===== src/rtl/mdu_pkg.sv =====
// Shared definitions for the EXE-stage multiply/divide unit: op encodings,
// controller states and divider sizing.
package mdu_pkg;

    localparam logic [2:0] OP_MULT  = 3'd0;
    localparam logic [2:0] OP_MULTU = 3'd1;
    localparam logic [2:0] OP_DIV   = 3'd2;
    localparam logic [2:0] OP_DIVU  = 3'd3;
    localparam logic [2:0] OP_MTHI  = 3'd4;
    localparam logic [2:0] OP_MTLO  = 3'd5;

    localparam int DIV_STEPS = 32;
    localparam int CNT_W     = $clog2(DIV_STEPS);

    typedef enum logic [1:0] {
        ST_IDLE,
        ST_MUL,
        ST_DIV,
        ST_FIX
    } state_e;

    // Two's-complement magnitude when the operand is treated as signed.
    function automatic logic [31:0] mag32(input logic [31:0] v, input logic is_signed);
        return (is_signed && v[31]) ? (32'd0 - v) : v;
    endfunction

endpackage


===== src/rtl/mdu_div_iter.sv =====
// One restoring radix-2 division step: shift the next dividend bit into the
// partial remainder, trial-subtract the divisor, emit one quotient bit.
module mdu_div_iter
    import mdu_pkg::*;
(
    input  logic [31:0] rem_i,
    input  logic [31:0] quo_i,
    input  logic [31:0] dvs_i,
    output logic [31:0] rem_o,
    output logic [31:0] quo_o
);

    logic [32:0] shifted;
    logic [32:0] diff;

    // rem_i < dvs_i always holds, so the 33-bit difference sign is exact.
    always_comb begin
        shifted = {rem_i, quo_i[31]};
        diff    = shifted - {1'b0, dvs_i};
        if (!diff[32]) begin
            rem_o = diff[31:0];
            quo_o = {quo_i[30:0], 1'b1};
        end else begin
            rem_o = shifted[31:0];
            quo_o = {quo_i[30:0], 1'b0};
        end
    end

endmodule


===== src/rtl/exe_mdu.sv =====
// Multiply/divide unit with HI/LO registers: single-cycle registered multiply,
// 32-step restoring divide on magnitudes followed by a sign-fix cycle.
module exe_mdu
    import mdu_pkg::*;
(
    input  logic        clk,
    input  logic        rst_n,
    input  logic        start,
    input  logic [2:0]  op,
    input  logic [31:0] a,
    input  logic [31:0] b,
    input  logic        flush,
    input  logic        rd_hi,
    output logic        busy,
    output logic        done,
    output logic [31:0] mdu_out
);

    state_e             state_q, state_d;
    logic [CNT_W-1:0]   cnt_q, cnt_d;
    logic [31:0]        rem_q, rem_d;
    logic [31:0]        quo_q, quo_d;
    logic [31:0]        dvs_q, dvs_d;
    logic               neg_q_q, neg_q_d;
    logic               neg_r_q, neg_r_d;
    logic               sgn_q, sgn_d;
    logic [31:0]        hi_q, hi_d;
    logic [31:0]        lo_q, lo_d;

    logic [31:0]        step_rem;
    logic [31:0]        step_quo;
    logic [63:0]        mul_a_ext;
    logic [63:0]        mul_b_ext;
    logic [63:0]        product;
    logic               div_signed;

    mdu_div_iter u_div_iter (
        .rem_i (rem_q),
        .quo_i (quo_q),
        .dvs_i (dvs_q),
        .rem_o (step_rem),
        .quo_o (step_quo)
    );

    // Multiply operands share the quotient/divisor registers; the low 64 bits
    // of the extended product equal the signed or unsigned 64-bit result.
    assign mul_a_ext = {{32{sgn_q & quo_q[31]}}, quo_q};
    assign mul_b_ext = {{32{sgn_q & dvs_q[31]}}, dvs_q};
    assign product   = mul_a_ext * mul_b_ext;

    assign div_signed = (op == OP_DIV);
    assign mdu_out    = rd_hi ? hi_q : lo_q;

    always_comb begin
        state_d = state_q;
        cnt_d   = cnt_q;
        rem_d   = rem_q;
        quo_d   = quo_q;
        dvs_d   = dvs_q;
        neg_q_d = neg_q_q;
        neg_r_d = neg_r_q;
        sgn_d   = sgn_q;
        hi_d    = hi_q;
        lo_d    = lo_q;
        busy    = 1'b0;
        done    = 1'b0;

        case (state_q)
            ST_IDLE: begin
                if (start && !flush) begin
                    case (op)
                        OP_MULT, OP_MULTU: begin
                            quo_d   = a;
                            dvs_d   = b;
                            sgn_d   = (op == OP_MULT);
                            state_d = ST_MUL;
                        end
                        OP_DIV, OP_DIVU: begin
                            if (b == 32'd0) begin
                                // Preload the fixed divide-by-zero result; FIX passes it through.
                                rem_d   = a;
                                quo_d   = 32'hFFFF_FFFF;
                                neg_q_d = 1'b0;
                                neg_r_d = 1'b0;
                                cnt_d   = '0;
                                state_d = ST_FIX;
                            end else begin
                                rem_d   = 32'd0;
                                quo_d   = mag32(a, div_signed);
                                dvs_d   = mag32(b, div_signed);
                                neg_q_d = div_signed & (a[31] ^ b[31]);
                                neg_r_d = div_signed & a[31];
                                cnt_d   = CNT_W'(DIV_STEPS - 1);
                                state_d = ST_DIV;
                            end
                        end
                        OP_MTHI: hi_d = a;
                        OP_MTLO: lo_d = a;
                        default: ;
                    endcase
                end
            end
            ST_MUL: begin
                busy    = 1'b1;
                state_d = ST_IDLE;
                if (!flush) begin
                    {hi_d, lo_d} = product;
                    done         = 1'b1;
                end
            end
            ST_DIV: begin
                busy = 1'b1;
                if (flush) begin
                    state_d = ST_IDLE;
                end else begin
                    rem_d = step_rem;
                    quo_d = step_quo;
                    if (cnt_q == '0) begin
                        state_d = ST_FIX;
                    end else begin
                        cnt_d = cnt_q - 1'b1;
                    end
                end
            end
            ST_FIX: begin
                busy    = 1'b1;
                state_d = ST_IDLE;
                if (!flush) begin
                    lo_d = neg_q_q ? (32'd0 - quo_q) : quo_q;
                    hi_d = neg_r_q ? (32'd0 - rem_q) : rem_q;
                    done = 1'b1;
                end
            end
            default: state_d = ST_IDLE;
        endcase
    end

    always_ff @(posedge clk or negedge rst_n) begin
        if (!rst_n) begin
            state_q <= ST_IDLE;
            cnt_q   <= '0;
            rem_q   <= 32'd0;
            quo_q   <= 32'd0;
            dvs_q   <= 32'd0;
            neg_q_q <= 1'b0;
            neg_r_q <= 1'b0;
            sgn_q   <= 1'b0;
            hi_q    <= 32'd0;
            lo_q    <= 32'd0;
        end else begin
            state_q <= state_d;
            cnt_q   <= cnt_d;
            rem_q   <= rem_d;
            quo_q   <= quo_d;
            dvs_q   <= dvs_d;
            neg_q_q <= neg_q_d;
            neg_r_q <= neg_r_d;
            sgn_q   <= sgn_d;
            hi_q    <= hi_d;
            lo_q    <= lo_d;
        end
    end

endmodule


===== config.mk =====
export PLATFORM = ihp-sg13g2
export DESIGN_NAME = exe_mdu
export DESIGN_NICKNAME = d
export VERILOG_FILES = /design/src/rtl/mdu_pkg.sv /design/src/rtl/mdu_div_iter.sv /design/src/rtl/exe_mdu.sv
export SDC_FILE = /design/constraint.sdc
export NUM_CORES = 2
export LEC_CHECK = 0
export BUFFER_PORTS_ARGS = -buffer_cell sg13g2_buf_2
export CAP_MARGIN = 15
export CORE_AREA = 22 22 817 622
export DETAILED_ROUTE_END_ITERATION = 12
export DIE_AREA = 0 0 839 644
export PLACE_DENSITY_LB_ADDON = 0.2
export SLEW_MARGIN = 20
export SYNTH_ARGS = -nofsm -noshare
export SYNTH_HDL_FRONTEND = slang
export SYNTH_SLANG_ARGS = --single-unit

===== constraint.sdc =====
create_clock -name clk -period 7.5 [get_ports clk]
set_input_delay 0 -clock clk [delete_from_list [all_inputs] [get_ports clk]]
set_output_delay 0 -clock clk [all_outputs]
set_load 0.01 [all_outputs]

==> run_results.csv <==
group,metric,value,unit
grt,grt_pass1_vias,69100,
synthesis,yosys.area_share.xor_xnor,0.282,
worst_setup_path,path_common_cell,"o21ai_1",
cells_and_area,nNetsFinal,11200,
worst_setup_path,crit_path_start,"quo_q[24]$_DFFE_PN0P_",
cts,numCtsBuffers,49,
grt,grt_overflow,0,
cts,root_buffer,"buf_16",
cells_and_area,fillerInstances,34000,
timing,drv_fanout,2,
cts,cts.htree.levels,5,
synthesis,ys_seq_area_frac,0.0678,
synthesis,synth-simple-area-share,0.294,
floorplanning,start_util,0.259,
synthesis,ys_warn_count,1,
detailed_routing,wl_metal2,160000,µm
synthesis,synthDistinctLibCells,41,
cells_and_area,layout.cells.most_common,"nand2_1",
synthesis,avgSynthCellArea,11.0,µm²
worst_setup_path,worst-path-max-fanout,7,
timing,hold_viol,0,
timing,relSlewSlack,0.663,
worst_hold_path,min_path_type,"input port to flip-flop",
synthesis,yosys-mux-area-fraction,0.00945,
synthesis,synth_area,123000,µm²
synthesis,synthFlopType,"dfrbpq_1",
worst_hold_path,holdCritStartpoint,"b[10]",
detailed_routing,drc,0,
detailed_routing,wl_metal4,16000,µm
worst_setup_path,arrival,7.23,ns
cells_and_area,final_cell_mix,"nand2_1 (1,883), xnor2_1 (1,793), o21ai_1 (1,128)",
detailed_routing,wire_per_inst,34.4,µm
timing,fin_crit_sh,0.938,
timing,clock.fmax,0.142,GHz
worst_setup_path,cp_slowest_stage_delay,0.46,ns
detailed_routing,ant_nets,0,
timing,setup_violations,0,
timing,min_period,7.04,ns
worst_setup_path,slowest_stage,"dfrbpq_1",
placement,dp_hpwl,335000,µm
detailed_routing,vias_per_cell,6.45,
synthesis,synth_nets,11200,
run,maxCapViolCount,0,
floorplanning,row_count,158,
cts,cts.clk_slew.worst_paths,0.02,ns
placement,place_congestion,0.510,
floorplanning,chipHeight,644,µm
detailed_routing,postRouteWirelength,384000,µm
cts,clk_path_buf_depth,3,
cts,cts_tree,"built",
detailed_routing,wl_metal3,207000,µm
detailed_routing,firstDrtPassIters,5,
floorplanning,n_tap_cell,0,
worst_setup_path,end_kind,"flip-flop",
timing,fin_skew,0.0430,ns
synthesis,synth_comb_area_leader,"simple AND/OR/NAND/NOR gates",
placement,numPortBuffers,105,
worst_setup_path,r2r-start,"quo_q[24]$_DFFE_PN0P_",
worst_setup_path,crit_required,7.69,ns
floorplanning,dieArea,540000,µm²
cells_and_area,area_delta_synth_final,-1.82,%
synthesis,syn_inst,11200,
worst_setup_path,worstSetupPathType,"flip-flop to flip-flop",
grt,antenna_found_initial,9,
timing,slew_viol_final,0,
grt,grt_max_degree,17,
outcome,outcome,"finished with violations",
worst_setup_path,worstSetupStartpointType,"flip-flop",
synthesis,yosys_register_bits,170,
floorplanning,core,475000,µm²
floorplanning,die_w,839,µm
cts,clkSinkCount,170,
grt,grt_pass1_wl,538000,µm
cells_and_area,final_core_util,0.254,
cts,clk_latency,0.33,ns
grt,grt_util_all_layers,0.0874,
outcome,violations,"fanout limit",
synthesis,synth_compound_area_frac,0.206,
cells_and_area,drive_gt1_frac,0.0416,
timing,worst_pin_slew,0.844,ns
floorplanning,pin_count,106,
detailed_routing,drtIter0Drc,4464,
detailed_routing,vias,71900,
==> synthesized netlist by cell type, types with 170 or more instances <==
cell type  count  share of area
buf_2        208          0.015
nand4_1      238          0.021
or2_1        221          0.016
dfrbpq_1     170          0.068
a22oi_1      277          0.024
and2_1       253          0.019
inv_1        281          0.012
a21o_1       308          0.032
nand2_1     1886           0.11
xor2_1       595          0.070
o21ai_1     1128          0.083
nand3_1      196          0.014
a21oi_1      669          0.049
nor2_1       740          0.044
buf_8        173          0.033
buf_1        834          0.049
xnor2_1     1793           0.21
nand2b_1     190          0.014
==> worst paths after layout <==
| path | slack, ns | cells past startpoint | to |
|---|---|---|---|
| max in group asynchronous | 5.65 | 7 | quo_q[12]$_DFFE_PN0P_ |
| min in group asynchronous | 0.30 | 2 | lo_q[8]$_DFFE_PN0P_ |
| worst max-delay path | 0.46 | 41 | hi_q[31]$_DFFE_PN0P_ |
| worst max register to register | 0.46 | 41 | hi_q[31]$_DFFE_PN0P_ |
| worst min-delay path | 0.006 | 4 | dvs_q[10]$_DFFE_PN0P_ |
| worst min register to register | 0.28 | 2 | hi_q[20]$_DFFE_PN0P_ |
==> flip-flops by register name, summed over array words and instances, names as in the netlist <==
signal / flops
quo_q: 32
rem_q: 32
neg_r_q: 1
dvs_q: 32
cnt_q: 5
state_q: 2
sgn_q: 1
lo_q: 32
neg_q_q: 1
hi_q: 32
==> area by class of cell <==
| cell class | instances | area (µm²) | area share |
|---|---|---|---|
| inverter | 283 | 1540 | 0.0128 |
| sequential | 170 | 8350 | 0.0692 |
| antenna | 4 | 21.8 | 0.000180 |
| multi-input combinational | 9320 | 97500 | 0.808 |
| clock inverter | 10 | 54.4 | 0.000451 |
| clock buffer | 49 | 2220 | 0.0184 |
| timing repair buffer | 1323 | 11000 | 0.0914 |
==> what timing repair did <==
item | CTS | global route
setup buffers | 0 | 168
hold buffers | 14 | 15
resized for setup | 0 | 66
setup endpoints to repair | 0 | 4
endpoints found under the hold margin | 14 | 22
==> through the flow <==
stage          setup WS [ns]  std cells  TNS [ns]  instance area [µm²]  hold slack, ns
3_3_place_gp           0.113      10900         0               116000           0.265
3_5_place_dp           0.213      10900         0               116000           0.264
5_1_grt              -0.0179      11200   -0.0179               121000         0.00181
2_1_floorplan           2.29      11200         0               123000          0.0970
6_report               0.463      11200         0               121000         0.00605
4_1_cts                0.216      11000         0               119000        0.000480
==> metal layers <==
layer / track usage / vias to the layer above / share of wire
Metal5: 0.000833 / - / 0.0038
Metal4: 0.00483 / 65 / 0.042
Metal3: 0.174 / 1928 / 0.54
Metal2: 0.168 / 33400 / 0.42
Metal1: - / 36500 / -
==> worst max-delay path, delay by kind of cell (launching register included) <==
family,cells,cell delay [ns]
compound gates,17,2.53
simple gates,14,1.83
xor+xnor,6,1.23
buf+inv,4,0.83
flops,1,0.46
==> kinds of logic (layout without fill, tap and decap cells) <==
family,after synthesis,after routing
buf+inv,1684,1665
compound gates,2529,2529
other cells,0,4
simple gates,4339,4339
xor+xnor,2388,2388
flops,170,170
mux,64,64
Power is left out: the tool's default activity adds up to more than one toggle a clock period on the data nets, which glitch-free logic cannot reach.
